### src/rtl/alarm_sequencer_if.sv
// Handshake bundle between timekeeping core, alarm sequencer and display driver.
// The master side drives time/buttons and observes the alarm status.
interface alarm_sequencer_if #(
  parameter int MAX_SNOOZE = 3
);
  localparam int CW = $clog2(MAX_SNOOZE + 1);

  logic          tick_1s;
  logic [19:0]   clk_time;
  logic [19:0]   alarm_time;
  logic          arm;
  logic          snooze_btn;
  logic          stop_btn;
  logic          alarm;
  logic [1:0]    state;
  logic [CW-1:0] snooze_cnt;

  modport master (
    output tick_1s, clk_time, alarm_time, arm, snooze_btn, stop_btn,
    input  alarm, state, snooze_cnt
  );

  modport slave (
    input  tick_1s, clk_time, alarm_time, arm, snooze_btn, stop_btn,
    output alarm, state, snooze_cnt
  );
endinterface

### src/rtl/alarm_sequencer.sv
// Alarm FSM: compares running time to alarm hh:mm and sequences
// ring / snooze / stop / ring-timeout. All outputs come straight from flops.
module alarm_sequencer #(
  parameter int RING_TIMEOUT_S = 60,
  parameter int SNOOZE_S       = 300,
  parameter int MAX_SNOOZE     = 3
) (
  input  logic               clk,
  input  logic               reset,
  alarm_sequencer_if.slave   bus
);
  localparam int CW   = $clog2(MAX_SNOOZE + 1);
  localparam int SMAX = (RING_TIMEOUT_S > SNOOZE_S) ? RING_TIMEOUT_S : SNOOZE_S;
  localparam int SCW  = $clog2(SMAX + 1);

  localparam logic [1:0] S_DISARMED = 2'd0;
  localparam logic [1:0] S_ARMED    = 2'd1;
  localparam logic [1:0] S_RINGING  = 2'd2;
  localparam logic [1:0] S_SNOOZING = 2'd3;

  logic [1:0]     state_q, state_d;
  logic [CW-1:0]  cnt_q, cnt_d;
  logic [SCW-1:0] sec_q, sec_d;
  logic           alarm_q;
  logic           stop_prev_q, snz_prev_q;

  logic stop_edge, snz_edge, match;

  assign stop_edge = bus.stop_btn & ~stop_prev_q;
  assign snz_edge  = bus.snooze_btn & ~snz_prev_q;
  assign match     = bus.tick_1s
                   & (bus.clk_time[19:7] == bus.alarm_time[19:7])
                   & (bus.clk_time[6:0] == 7'd0);

  always_comb begin
    state_d = state_q;
    cnt_d   = cnt_q;
    sec_d   = sec_q;
    if (!bus.arm) begin
      state_d = S_DISARMED;
      cnt_d   = '0;
      sec_d   = '0;
    end else begin
      case (state_q)
        S_DISARMED: begin
          state_d = S_ARMED;
          sec_d   = '0;
        end
        S_ARMED: begin
          if (match) begin
            state_d = S_RINGING;
            sec_d   = '0;
            cnt_d   = '0;
          end
        end
        S_RINGING: begin
          if (stop_edge) begin
            state_d = S_ARMED;
            cnt_d   = '0;
            sec_d   = '0;
          end else if (snz_edge && (cnt_q < CW'(MAX_SNOOZE))) begin
            state_d = S_SNOOZING;
            cnt_d   = cnt_q + CW'(1);
            sec_d   = '0;
          end else if (bus.tick_1s) begin
            // A snooze press beyond the limit has no effect, so the tick still counts.
            if (sec_q == SCW'(RING_TIMEOUT_S - 1)) begin
              state_d = S_ARMED;
              cnt_d   = '0;
              sec_d   = '0;
            end else begin
              sec_d = sec_q + SCW'(1);
            end
          end
        end
        default: begin
          if (stop_edge) begin
            state_d = S_ARMED;
            cnt_d   = '0;
            sec_d   = '0;
          end else if (bus.tick_1s) begin
            if (sec_q == SCW'(SNOOZE_S - 1)) begin
              state_d = S_RINGING;
              sec_d   = '0;
            end else begin
              sec_d = sec_q + SCW'(1);
            end
          end
        end
      endcase
    end
  end

  always_ff @(posedge clk) begin
    if (reset) begin
      state_q     <= S_DISARMED;
      cnt_q       <= '0;
      sec_q       <= '0;
      alarm_q     <= 1'b0;
      // Held-through-reset buttons must not look like a fresh press.
      stop_prev_q <= 1'b1;
      snz_prev_q  <= 1'b1;
    end else begin
      state_q     <= state_d;
      cnt_q       <= cnt_d;
      sec_q       <= sec_d;
      alarm_q     <= (state_d == S_RINGING);
      stop_prev_q <= bus.stop_btn;
      snz_prev_q  <= bus.snooze_btn;
    end
  end

  assign bus.alarm      = alarm_q;
  assign bus.state      = state_q;
  assign bus.snooze_cnt = cnt_q;
endmodule

### src/flat_wrapper.sv
// flat-port wrapper written by rule: the top's interface ports become plain ports
module alarm_sequencer_flat 
#(
  parameter int RING_TIMEOUT_S = 60,
  parameter int SNOOZE_S       = 300,
  parameter int MAX_SNOOZE     = 3
)
  (clk, reset, bus_tick_1s, bus_clk_time, bus_alarm_time, bus_arm, bus_snooze_btn, bus_stop_btn, bus_alarm, bus_state, bus_snooze_cnt);
  alarm_sequencer_if #(.MAX_SNOOZE(MAX_SNOOZE)) bus_i ();
  input  logic clk;
  input  logic reset;
  input wire logic [$bits(bus_i.tick_1s)-1:0] bus_tick_1s;
  input wire logic [$bits(bus_i.clk_time)-1:0] bus_clk_time;
  input wire logic [$bits(bus_i.alarm_time)-1:0] bus_alarm_time;
  input wire logic [$bits(bus_i.arm)-1:0] bus_arm;
  input wire logic [$bits(bus_i.snooze_btn)-1:0] bus_snooze_btn;
  input wire logic [$bits(bus_i.stop_btn)-1:0] bus_stop_btn;
  output wire logic [$bits(bus_i.alarm)-1:0] bus_alarm;
  output wire logic [$bits(bus_i.state)-1:0] bus_state;
  output wire logic [$bits(bus_i.snooze_cnt)-1:0] bus_snooze_cnt;
  assign bus_i.tick_1s = bus_tick_1s;
  assign bus_i.clk_time = bus_clk_time;
  assign bus_i.alarm_time = bus_alarm_time;
  assign bus_i.arm = bus_arm;
  assign bus_i.snooze_btn = bus_snooze_btn;
  assign bus_i.stop_btn = bus_stop_btn;
  assign bus_alarm = bus_i.alarm;
  assign bus_state = bus_i.state;
  assign bus_snooze_cnt = bus_i.snooze_cnt;
  alarm_sequencer #(.RING_TIMEOUT_S(RING_TIMEOUT_S), .SNOOZE_S(SNOOZE_S), .MAX_SNOOZE(MAX_SNOOZE)) u_core (.clk(clk), .reset(reset), .bus(bus_i));
endmodule
### config.mk
export PLATFORM = asap7
export DESIGN_NAME = alarm_sequencer_flat
export DESIGN_NICKNAME = d
export VERILOG_FILES = /design/src/rtl/alarm_sequencer_if.sv /design/src/rtl/alarm_sequencer.sv /design/src/flat_wrapper.sv
export SDC_FILE = /design/constraint.sdc
export NUM_CORES = 1
export LEC_CHECK = 0
export ABC_AREA = 1
export BUFFER_PORTS_ARGS = -buffer_cell BUFx2_ASAP7_75t_R
export CORE_UTILIZATION = 30
export CORNER = WC
export DETAILED_ROUTE_END_ITERATION = 10
export SYNTH_ARGS = -nofsm -noshare
export SYNTH_HDL_FRONTEND = slang
export SYNTH_SLANG_ARGS = --single-unit
### constraint.sdc
# times in ps, capacitances in fF
create_clock -name clk -period 520 [get_ports clk]
set_input_delay 104 -clock clk [delete_from_list [all_inputs] [get_ports clk]]
set_output_delay 104 -clock clk [all_outputs]
set_load 3 [all_outputs]
# == Word-level counts from Yosys, hierarchy flattened ==
# Index checks and enable logic that the tools add are counted.
# word_totals
reg_bits,16
latchBits,0
ramBits,0
romBits,0
output_inout_bits,5
memories,0
# op_classes
addsub,2
mul,0
div_mod_pow,0
n_lt_le_gt_ge,1
eq_ne,9
shifts,0
muxes,26
bitwise,8
reduce_logical,8
# op_table
operator,n
9-bit two-way mux,8
2-bit two-way mux,15
9-bit one-hot mux with 3 select lines,1
13-bit equality test,1
2-bit one-hot mux with 3 select lines,2
"9-bit by 1-bit adder with 9-bit output, second input constant",1
"9-bit by 6-bit equality test with 1-bit output, second input constant",1
"9-bit equality test, second input constant",1
7-bit zero test,1
5-bit AND reduction,1
5-bit nonzero test,1
1-bit bitwise AND,4
"2-bit equality test, second input constant",2
"4-bit by 1-bit inequality test with 1-bit output, second input constant",1
"4-bit by 2-bit inequality test with 1-bit output, second input constant",1
1-bit inverter,4
3-bit AND reduction,1
3-bit nonzero test,1
"2-bit by 1-bit adder with 2-bit output, second input constant",1
"2-bit by 1-bit equality test with 1-bit output, second input constant",1
2-bit zero test,1
"2-bit less-than comparator, second input constant",1
"2-bit by 1-bit inequality test with 1-bit output, second input constant",1
2-bit OR reduction,1
1-bit logical AND,1

# == Longest topological paths before layout ==
# Gate-level depths: netlist of run 1.
# logic_depth
word_depth,8
mapped_depth,11
ltp_nobuf,11

# == Least setup slack after synthesis of run 1 ==
# No wires, ideal clock.
# synth_path
path_type,register to register
startpoint,register u_core.state_q[0] (netlist: u_core.bus.state[0])
endpoint,register u_core.sec_q[6]
setup_ps,30.0
arrival_ps,385.0
path_slack_ps,105.0
path_stages_with_launch,10
synth_period_minus_slack_ps,415.0
cell_sequence,DFFHQNx1 -> INVx6 -> NOR2x2 -> AND2x4 -> AND2x4 -> OA21x2 -> BUFx12f -> NOR2x2 -> NAND2x1 -> AOI21x1
# synth_via
elab_chain_len,3
# synth_lines
item,line,source
start: declaration,alarm_sequencer.sv:21,"logic [1:0] state_q, state_d;"
start signal: assignment,alarm_sequencer.sv:104,state_q <= state_d;
"2-bit equality test, or another cell as far along",alarm_sequencer.sv:44,case (state_q)
"4-bit by 2-bit inequality test with 1-bit output (no source line), or another cell as far along",n/a,
3-bit AND reduction (no source line),n/a,
end signal: assignment,alarm_sequencer.sv:98,sec_q <= '0;
end signal: assignment,alarm_sequencer.sv:106,sec_q <= sec_d;
end: declaration,alarm_sequencer.sv:23,"logic [SCW-1:0] sec_q, sec_d;"
# Parallel ways exist; a longest one is shown, timed or not.
# A chain may end at the register's enable or synchronous reset.

# == Worst setup path after layout of run 1 ==
# layout_path
startpoint,register u_core.sec_q[0]
endpoint,register u_core.sec_q[6]
# layout_via
elab_chain_len,6
# layout_lines
item,line,source
9-bit by 1-bit adder with 9-bit output / 9-bit by 6-bit equality test with 1-bit output (equally long branches),"alarm_sequencer.sv:72, alarm_sequencer.sv:86, alarm_sequencer.sv:67",
9-bit two-way mux,alarm_sequencer.sv:67,if (sec_q == SCW'(RING_TIMEOUT_S - 1)) begin
9-bit two-way mux,alarm_sequencer.sv:65,end else if (bus.tick_1s) begin
9-bit two-way mux,alarm_sequencer.sv:61,end else if (snz_edge && (cnt_q < CW'(MAX_SNOOZE))) begin
9-bit two-way mux,alarm_sequencer.sv:57,if (stop_edge) begin
9-bit one-hot mux with 3 select lines (*),alarm_sequencer.sv:44,
# Every way passes the cells marked *; elsewhere a longest branch is shown, timed or not. The select of a mux whose other input is x is not followed.

==> results by group, run 1 <==
Setup path
  – Worst Setup Start Kind: register
  – WP data arrival: between 400 and 500 ps
  – CP top delay family: simple AND/OR/NAND/NOR gates
  – FF-to-FF setup slack: 92 ps
  – Top cell by count, worst path: NOR2x1
  – CP bufs+invs: 0
  – Slowest stage cell on the critical path: DFFHQNx1
  – Crit-path max FO: 9
  – Setup crit end kind: register
  – Crit path largest cell delay: approximately 100 ps
  – Crit-path cells: NOR2x1 -> NAND3x1 -> NOR2x1 -> OAI21x1 -> AND3x1 -> NAND2x1 -> AOI21x1
  – Type of the worst setup path: register to register
  – CP required: between 500 and 600 ps

STA
  – Clock skew: approximately 5 ps
  – Final Hold Viols: 0
  – Slew @ Worst Pin: between 200 and 250 ps
  – Final setup violation count: 0
  – Total Neg Setup Slack: 0 ps
  – Slew Viols, Final: 0
  – Fin crit period: ~430 ps
  – Final WS setup: between 90 and 100 ps
  – Fin crit share: 0.823
  – Unrepaired setup endpoints after global routing: false
  – Fmax: between 2000 and 2500 MHz
  – Slew Limit Headroom: 0.302

Global route
  – Vias in the first global route: 1,524
  – Pin count of the biggest net entering global routing: 12
  – Global-route wire length before repair: approximately 600 µm
  – Congestion Overflow GR: 0
  – Tot GR Track Use: 0.0429

Synthesis
  – Leading area contributor after synthesis: DFFHQNx1
  – Top-area cell type share of the netlist area: 0.222
  – Post-Syn Nets: 221
  – Syn avg cell area: approximately 0.12 µm²
  – Asr flop ratio synth: 0
  – Post-synth top cells: NAND2x1 (24), INVx1 (19), NOR2x1 (19)
  – Post-Syn Instances: ~180
  – Count leader, synth: NAND2x1
  – Top cells by area, synth: DFFHQNx1 (22%), XOR2x2 (12%), NAND2x1 (10%)
  – Ys flop type: DFFHQNx1
  – Distinct cells, synth: 25
  – Post-Syn Area: approximately 21 µm²
  – Sequential area share after synthesis: 0.222
  – Yosys reg bits: 16
  – Synth Warn #: 1

Place
  – Dpl ws: between 60 and 70 ps
  – Post-DP Area: 25.4 µm²
  – # port buffers: 43
  – Cell total after placement: about 280
  – Post-DP HPWL: between 200 and 300 µm
  – Final Wtd Congestion: 0.508

Pwr
  – Maximum vdd drop: just under 0.7 mV
  – PwrDens: between 2000 and 2500 nW/µm²
  – P_leak: between 300 and 400 nW

CTS
  – H-tree levels: 1
  – Num CTS Buffers: 3
  – Clk buf depth: 2
  – CTS tree: done
  – CTS Sinks: 16
  – Clk pin slew, worst setup/hold paths: about 46 ps
  – CTS root buf: BUFx2
  – Post-CTS Resized: 0
  – Postcts setup bufs: 0
  – Worst-Skew Late Latency: 66 ps
  – Hold_buf cts: 0

Die
  – Die height: roughly 10 µm
  – Initial Util: 0.312
  – Ports: 51
  – Core box area: between 60 and 70 µm²
  – Die Width: slightly above 10 µm
  – Die area: 107 µm²
  – Rows: 30

Cells and area
  – Area grow syn2layout: 22.7%
  – NumNets Final: between 200 and 300
  – Utilization after layout: 0.382
  – # diodes: 0
  – Final instance area: 25.8 µm²
  – Share of cells above drive strength 1: 0.430
  – Finished Layout Cells: approximately 280

Drt
  – Drt pass-1 iters: 2
  – Vias per inst: between 5 and 6
  – Vias: roughly 1.5k
  – Drt total wl: about 350 µm
  – Antenna viol nets, final: 0
  – DR DRC count: 0
  – Initial DRC Count: 4
  – WL/cell: between 1 and 1.5 µm

Outcome
  – Status: completed

Worst hold path
  – Hold Crit Class: input port to register

Job
  – Max Cap Viol: 0
[cells in the final DEF, fill, tap and decap left out]
master	instances
OR2x2	2
AND2x4	2
DFFHQNx1	16
OA21x2	3
INVx6	1
INVx2	3
NOR2x2	3
NAND2x2	1
NAND3x1	3
AND2x2	15
INVx1	19
OAI21x1	16
AO21x1	2
AO22x1	1
XOR2x1	2
BUFx4f	1
BUFx2	48
NOR2x1	19
XOR2x2	16
AOI22x1	1
NAND2x1	24
AND3x1	4
OR3x1	3
AND4x1	1
AOI21x1	15
[logic make-up (layout without fill, tap and decap cells)]
kind of cell | count (synthesis) | after routing | synth area share
AO/OA/AOI/OAI | 38 | 38 | 0.208
AND/OR/NAND/NOR | 77 | 77 | 0.349
flip-flops | 16 | 16 | 0.222
buffers and inverters | 26 | 72 | 0.0819
XOR/XNOR | 18 | 18 | 0.139
[flip-flops by register name (all words and copies together), names as in the netlist]
signal and cells:
u_core.sec_q 9, u_core.stop_prev_q 1, u_core.snz_prev_q 1, u_core.bus.alarm 1
u_core.bus.state 2, u_core.bus.snooze_cnt 2
[worst paths after layout]
kind	start	endpoint	depth (start not counted)
max reg2reg	u_core.sec_q[0]	u_core.sec_q[6]	7
min	bus_snooze_btn	u_core.snz_prev_q	2
min reg2reg	u_core.bus.snooze_cnt[1]	u_core.bus.snooze_cnt[1]	3
max	u_core.sec_q[0]	u_core.sec_q[6]	7
[worst reg2reg max path, stage delays in order, from the launching register on]
cell      delay (ps)
DFFHQNx1         104
NOR2x1            50
NAND3x1           46
NOR2x1            44
OAI21x1           67
AND3x1            61
NAND2x1           17
AOI21x1           20
[stage by stage]
| step | power, mW | hold slack, ps |
|---|---|---|
| 2_1_floorplan | 0.0396 | 99.7 |
| 6_report | 0.0598 | 70.6 |
| 4_1_cts | 0.0603 | 69.3 |
| 3_5_place_dp | 0.0444 | 102 |
| 3_3_place_gp | 0.0443 | 103 |
| 5_1_grt | 0.0614 | 66.8 |
[metal layers]
metal  wire length [µm]  track usage
M3                  174       0.0854
M6                    0            0
M4                   33       0.0245
M5                   22       0.0166
M7                    0            0
M2                  123       0.0829
[layout make-up]
type                       count  area, µm²
fill                         380       41.6
multi-input combinational    133       14.6
sequential                    16       4.67
timing repair buffer          45       3.28
tap                           60       1.75
inverter                      23       1.12
clock buffer                   4      0.335
[power breakdown]
group          switching (mW)  internal (mW)
registers            0.000331         0.0286
logic                 0.00620        0.00764
clock network         0.00935        0.00735
total                  0.0159         0.0436
Power figures use the tool's default switching activity.
==> run 2: changes to the inputs <==
==> constraint.sdc (replaced) <==
# times in ps, capacitances in fF
create_clock -name clk -period 357 [get_ports clk]
set_input_delay 71.4 -clock clk [delete_from_list [all_inputs] [get_ports clk]]
set_output_delay 71.4 -clock clk [all_outputs]
set_load 3 [all_outputs]
==> run 2 against run 1 <==
The flow now finishes with violations (setup timing); worst setup slack got worse by 98 ps; core utilization increased by 5.6 points; clock skew is 1.1 ps higher; critical path depth grew 2; global-route usage up 0.34 points; sequential power rose by 44%; register-to-register slack got worse by 98 ps; combinational power up 61%; sequential cell count is the same; clock-buffer cell count stayed put; sequential share of layout area down 2.3 points.
==> results by group, run 2 (synthesized netlist as in run 1, its figures left out) <==
Global route
  – Congestion Overflow GR: 0
  – Pin count of the biggest net entering global routing: 12
  – Global-route wire length before repair: ~670 µm
  – Vias in the first global route: ~1.7k
  – Tot GR Track Use: 0.0463

Drt
  – M3 WL: 176 µm
  – Antenna viol nets, final: 0
  – DR DRC count: 0
  – Vias: 1,660
  – M4 wire length: ~45 µm
  – Max Used Layer: M5
  – WL/cell: 1.17 µm
  – Vias per inst: approximately 5.1
  – Drt pass-1 iters: 5
  – Wire length on M2: 140 µm
  – Initial DRC Count: 16
  – Drt total wl: about 380 µm

Die
  – Core box area: 67.4 µm²
  – Rows: 30
  – Die area: 107 µm²
  – Die Width: between 10 and 15 µm
  – Ports: 51
  – Initial Util: 0.312
  – Die height: between 10 and 15 µm

Setup path
  – FF-to-FF setup slack: -6 ps
  – Worst Setup Start Kind: register
  – Crit-path cells: BUFx3 -> NOR2x1 -> AND2x2 -> OAI21x1 -> OAI21x1 -> BUFx6f -> AND3x1 -> NAND2x1 -> AOI21x1
  – CP top delay family: simple AND/OR/NAND/NOR gates
  – CP bufs+invs: 2
  – Type of the worst setup path: register to register
  – Crit-path max FO: 9
  – Top cell by count, worst path: OAI21x1
  – WP data arrival: about 410 ps
  – Slowest stage cell on the critical path: DFFHQNx1
  – CP required: ~400 ps
  – Crit path largest cell delay: between 90 and 100 ps
  – Setup crit end kind: register

CTS
  – Worst-Skew Late Latency: 66 ps
  – Clk buf depth: 2
  – Num CTS Buffers: 3
  – Clk pin slew, worst setup/hold paths: 48 ps
  – CTS root buf: BUFx2
  – H-tree levels: 1
  – CTS Sinks: 16
  – CTS tree: done

STA
  – Fmax: between 2000 and 3000 MHz
  – Fin crit share: 1.02
  – Fin crit period: between 300 and 400 ps
  – Slew @ Worst Pin: 75.9 ps
  – Final setup violation count: 6
  – Final WS setup: -6.01 ps
  – Final Hold Viols: 0
  – Slew Limit Headroom: 0.763
  – Unrepaired setup endpoints after global routing: true
  – Total Neg Setup Slack: -24.8 ps
  – Clock skew: just over 6 ps
  – Slew Viols, Final: 0

Cells and area
  – NumNets Final: between 300 and 400
  – Commonest non-fill, non-tap cell in the layout: BUFx2
  – Filler cells: 352
  – Top reg by flops: u_core.sec_q
  – Area grow syn2layout: 40.8%
  – Share of cells above drive strength 1: 0.530
  – # diodes: 0
  – Largest register FFs: 9
  – Most frequent cells in the layout: BUFx2 (79), NAND2x1 (24), INVx1 (19), NOR2x1 (19)

Pwr
  – Power Internal: about 65 µW
  – Sw frac: 0.267
  – Pwr Total: roughly 89 µW
  – Maximum vdd drop: about 0.82 mV
  – Sequential Power Share: 0.470
  – Comb pwr share: 0.255
  – Clock power frac: 0.275
  – Net Sw Power: roughly 24 µW
  – PwrDens: 3020 nW/µm²
  – P_leak: ~400 nW

Worst hold path
  – Hold Crit Class: input port to register

Place
  – # port buffers: 43
  – Post-DP HPWL: between 300 and 400 µm
  – Final Wtd Congestion: between 0.5 and 0.6

Outcome
  – Violations in the final reports: setup timing
  – Status: finished with violations

Job
  – Max Cap Viol: 0
## run 2: cell types whose count changed in the layout (fill, tap and decap cells not counted), sizes merged
cell / delta
NOR2: +1
BUF: +44
## run 2: area by class of cell
cell class,count,area (µm²),area share
Clock buffer,4,0.335,0.0113
Sequential cell,16,4.67,0.158
Timing Repair Buffer,89,6.91,0.234
Inverter,23,1.12,0.0380
Multi-Input combinational cell,134,14.8,0.500
Tap cell,60,1.75,0.0592
## run 2: timing repair
action | 4_1_cts | 5_1_grt
hold buffers | 0 | 0
hold endpoints to repair | 0 | 0
gates cloned | 1 | 0
pin swaps | 5 | 7
setup buffers | 4 | 2
setup endpoints to repair | 12 | 13
gates resized for setup | 4 | 3
## run 2: worst register-to-register path, stage by stage (launching register included)
cell      delay, ps
DFFHQNx1         97
BUFx3            40
NOR2x1           19
AND2x2           39
OAI21x1          20
OAI21x1          16
BUFx6f           35
AND3x1           42
NAND2x1          16
AOI21x1          18
## run 2: metal layers
metal  global-route usage  vias to the layer above
M7                      0                        -
M4                 0.0253                       22
M5                 0.0139                        0
M6                      0                        0
M3                 0.0939                       86
M1                      -                      729
M2                 0.0920                      823
## run 2: path summary, 6_finish.rpt
| path | to | depth (start not counted) | startpoint |
|---|---|---|---|
| setup / recovery | u_core.sec_q[6] | 9 | u_core.bus.state[1] |
| hold / removal | u_core.stop_prev_q | 2 | bus_stop_btn |
| setup reg to reg | u_core.sec_q[6] | 9 | u_core.bus.state[1] |
| hold reg to reg | u_core.bus.snooze_cnt[0] | 3 | u_core.snz_prev_q |
## run 2: stage by stage
step | hold WS (ps) | util | instance area, µm² | worst slack [ps] | instances
final | 37.2 | 0.439 | 29.6 | -6.01 | 326
after global routing | 31.6 | 0.439 | 29.6 | -18.0 | 326
after CTS | 35.6 | 0.436 | 29.4 | -5.25 | 324
after detailed placement | 115 | 0.423 | 28.5 | -26.6 | 315
after global placement | 114 | 0.423 | 28.5 | -25.8 | 315
after floorplan | 87.8 | - | 21.0 | -56.3 | 175
## run 2: power by group through the flow
stage                     Combinational (mW)  Sequential, mW  Clock, mW
after floorplan                       0.0136          0.0440          0
after global placement                0.0224          0.0437          0
after detailed placement              0.0225          0.0437          0
after CTS                             0.0228          0.0419     0.0254
after global routing                  0.0238          0.0419     0.0268
final                                 0.0227          0.0419     0.0245
==> run 3: changes to the inputs <==
--- a/config.mk
+++ b/config.mk
@@ -5,11 +5,11 @@
 export SDC_FILE = /design/constraint.sdc
 export NUM_CORES = 1
 export LEC_CHECK = 0
-export ABC_AREA = 1
 export BUFFER_PORTS_ARGS = -buffer_cell BUFx2_ASAP7_75t_R
 export CORE_UTILIZATION = 30
 export CORNER = WC
 export DETAILED_ROUTE_END_ITERATION = 10
+export REMOVE_ABC_BUFFERS = 1
 export SYNTH_ARGS = -nofsm -noshare
 export SYNTH_HDL_FRONTEND = slang
 export SYNTH_SLANG_ARGS = --single-unit
==> constraint.sdc (replaced) <==
# times in ps, capacitances in fF
create_clock -name clk -period 290 [get_ports clk]
set_input_delay 58 -clock clk [delete_from_list [all_inputs] [get_ports clk]]
set_output_delay 58 -clock clk [all_outputs]
set_load 3 [all_outputs]
==> run 3 against run 2 <==
Combinational power rose by 13%; the flow still finishes with violations (setup timing); core utilization is 3.7 points higher; critical endpoint unchanged; worst setup slack worse by 110 ps; non-clock buffer count increased by 10.
==> results by group, run 3 <==
Synthesis
  – Simple-Gate Fraction of Synth Area: 0.261
  – Post-synthesis adder-cell area fraction: 0
  – Compound-Gate Fraction of Synth Area: 0.255
  – Ys flop type: DFFHQNx1
  – Top-area cell type share of the netlist area: 0.253
  – Post-Syn Area: 18.5 µm²
  – Post-synth top cells: INVx1 (20), DFFHQNx1 (16), XOR2x2 (13), BUFx2 (10)
  – Distinct cells, synth: 29
  – Sequential area share after synthesis: 0.253
  – Asr flop ratio synth: 0
  – Yosys reg bits: 16
  – Syn avg cell area: 0.125 µm²
  – Post-synthesis xor/xnor area fraction: 0.113
  – Top cells by area, synth: DFFHQNx1 (25%), XOR2x2 (11%), AO211x2 (8.8%)
  – Largest family of logic cells by synthesized area: simple AND/OR/NAND/NOR gates
  – Count leader, synth: INVx1
  – Post-Syn Instances: about 150
  – Synth Warn #: 1
  – Leading area contributor after synthesis: DFFHQNx1

Cells and area
  – Final instance area: 28.0 µm²
  – Share of cells above drive strength 1: 0.640
  – NumNets Final: around 280
  – Filler cells: approximately 310
  – # diodes: 0
  – Utilization after layout: 0.476
  – Area grow syn2layout: 51.5%
  – Commonest non-fill, non-tap cell in the layout: BUFx2
  – Most frequent cells in the layout: BUFx2 (74), INVx1 (16), BUFx3 (16), DFFHQNx1 (16), XOR2x2 (13)
  – Largest register FFs: 9
  – Top reg by flops: u_core.sec_q

Die
  – Core box area: between 50 and 60 µm²
  – Die height: just under 10 µm
  – Die Width: between 9 and 10 µm
  – Die area: ~97 µm²
  – Rows: 28
  – Initial Util: 0.314
  – Ports: 51

Pwr
  – Pwr Total: 101 µW
  – Maximum vdd drop: ~1.1 mV
  – P_leak: ~400 nW
  – PwrDens: 3610 nW/µm²

Setup path
  – WP data arrival: about 470 ps
  – CP required: between 300 and 400 ps
  – Worst Setup Start Kind: register
  – Setup crit end: u_core.sec_q[6]
  – Slowest stage cell on the critical path: DFFHQNx1
  – Crit-path cells: NOR2x1 -> AND5x2 -> NAND2x1 -> AO33x2 -> BUFx6f -> AO211x2 -> AO32x1
  – FF-to-FF Start: u_core.sec_q[1]
  – Crit-path max FO: 5
  – Launch point of the worst path: u_core.sec_q[1]
  – RR Endpoint: u_core.sec_q[6]
  – R2R cell count: 7
  – Setup crit end kind: register
  – Type of the worst setup path: register to register
  – CP top delay family: compound AO/OA/AOI/OAI gates
  – Critical path depth: 7
  – Crit path largest cell delay: between 90 and 100 ps
  – CP bufs+invs: 1
  – FF-to-FF setup slack: -112 ps

Place
  – Final Wtd Congestion: approximately 0.48
  – Post-DP Area: between 20 and 30 µm²
  – Dpl ws: -179 ps
  – # port buffers: 43
  – Post-DP HPWL: 344 µm

Drt
  – Vias: 1,726
  – Vias per inst: 5.91
  – Wire length on M2: between 150 and 200 µm
  – WL/cell: ~1.5 µm
  – M4 wire length: around 37 µm
  – Drt pass-1 iters: 2
  – Antenna viol nets, final: 0
  – M3 WL: between 150 and 200 µm
  – Initial DRC Count: 9
  – DR DRC count: 0
  – Drt total wl: roughly 430 µm
  – Max Used Layer: M5

STA
  – Slew Viols, Final: 0
  – Unrepaired setup endpoints after global routing: true
  – Fin crit period: around 400 ps
  – Clock skew: 5.20 ps
  – Fmax: 2490 MHz
  – Fin crit share: 1.39
  – Final setup violation count: 16
  – Slew Limit Headroom: 0.712
  – Slew @ Worst Pin: between 90 and 100 ps
  – Final Hold Viols: 0
  – Final WS setup: -112 ps

CTS
  – CTS root buf: BUFx2
  – Worst-Skew Late Latency: 64 ps
  – H-tree levels: 1
  – CTS Sinks: 16
  – Clk buf depth: 2
  – Num CTS Buffers: 3
  – Hold_buf cts: 0
  – CTS tree: done
  – Clk pin slew, worst setup/hold paths: between 40 and 50 ps

Global route
  – Vias in the first global route: 1,638
  – Pin count of the biggest net entering global routing: 17
  – Tot GR Track Use: 0.0556
  – Global-route wire length before repair: between 700 and 800 µm
  – Congestion Overflow GR: 0

Outcome
  – Status: finished with violations
  – Violations in the final reports: setup timing

Job
  – Max Cap Viol: 0

Worst hold path
  – Hold Crit Class: input port to register
==> run 3: cell types whose count changed in the layout (fill, tap and decap cells not counted), sizes merged, moves of 5 or more <==
cell,before,now
BUF,93,102
AO211,0,7
NAND2,25,7
AND2,17,4
AOI21,15,1
NOR2,23,3
OA211,0,8
XOR2,18,13
OAI21,16,1
OR4,0,8
AO32,0,8
AND4,1,6
==> run 3: cell type report <==
cell class | count | area (µm²) | share of cell area
Clock buffer | 3 | 0.219 | 0.00782
Sequential cell | 16 | 4.67 | 0.167
Inverter | 20 | 0.991 | 0.0354
Multi-Input combinational cell | 98 | 12.1 | 0.434
Timing Repair Buffer | 99 | 8.33 | 0.298
Tap cell | 56 | 1.63 | 0.0584
==> run 3: timing repair <==
action	in CTS	in global routing
resized for setup	36	8
cloned	1	0
setup buffers	7	6
endpoints found under the setup margin	18	18
pin swaps	26	17
==> run 3: layer usage <==
metal	up-vias	global-route usage
M1	711	-
M2	892	0.135
M3	103	0.0985
M4	20	0.0133
M5	0	0.0252
M6	0	0
M7	-	0
==> run 3: how the worst min path moves through the flow <==
stage                       start             endpoint  slack, ps  cells after the start
after detailed placement  bus_arm  u_core.bus.state[0]        103                      3
after global placement    bus_arm  u_core.bus.state[0]        104                      3
after global routing      bus_arm  u_core.bus.state[0]         27                      3
after CTS                 bus_arm  u_core.bus.state[0]         26                      3
after floorplan           bus_arm  u_core.bus.state[0]         72                      2
final                     bus_arm  u_core.bus.state[0]         27                      3
==> run 3: logic make-up (layout without fill, tap and decap cells) <==
kind of cell           Yosys count  after routing
AO/OA/AOI/OAI                   33             34
buffers and inverters           35            122
flip-flops                      16             16
XOR/XNOR                        13             13
AND/OR/NAND/NOR                 51             51
==> run 3: stage by stage <==
stage	instances	setup TNS, ps	hold WS, ps
global route	292	-1585	26.7
global placement	278	-2170	104
finish	292	-1419	26.9
floorplan	133	-1775	71.7
CTS	288	-1353	25.7
detailed placement	278	-2185	103
==> run 3: power breakdown <==
part	internal (mW)	switching, mW
clock network	0.00836	0.0155
registers	0.0513	0.000297
logic	0.0168	0.00843
total	0.0765	0.0242
==> run 3: tightest hold or removal path, delay by kind of cell <==
family | cells | cell delay, ps
buffers and inverters | 1 | 25
AND/OR/NAND/NOR | 2 | 33
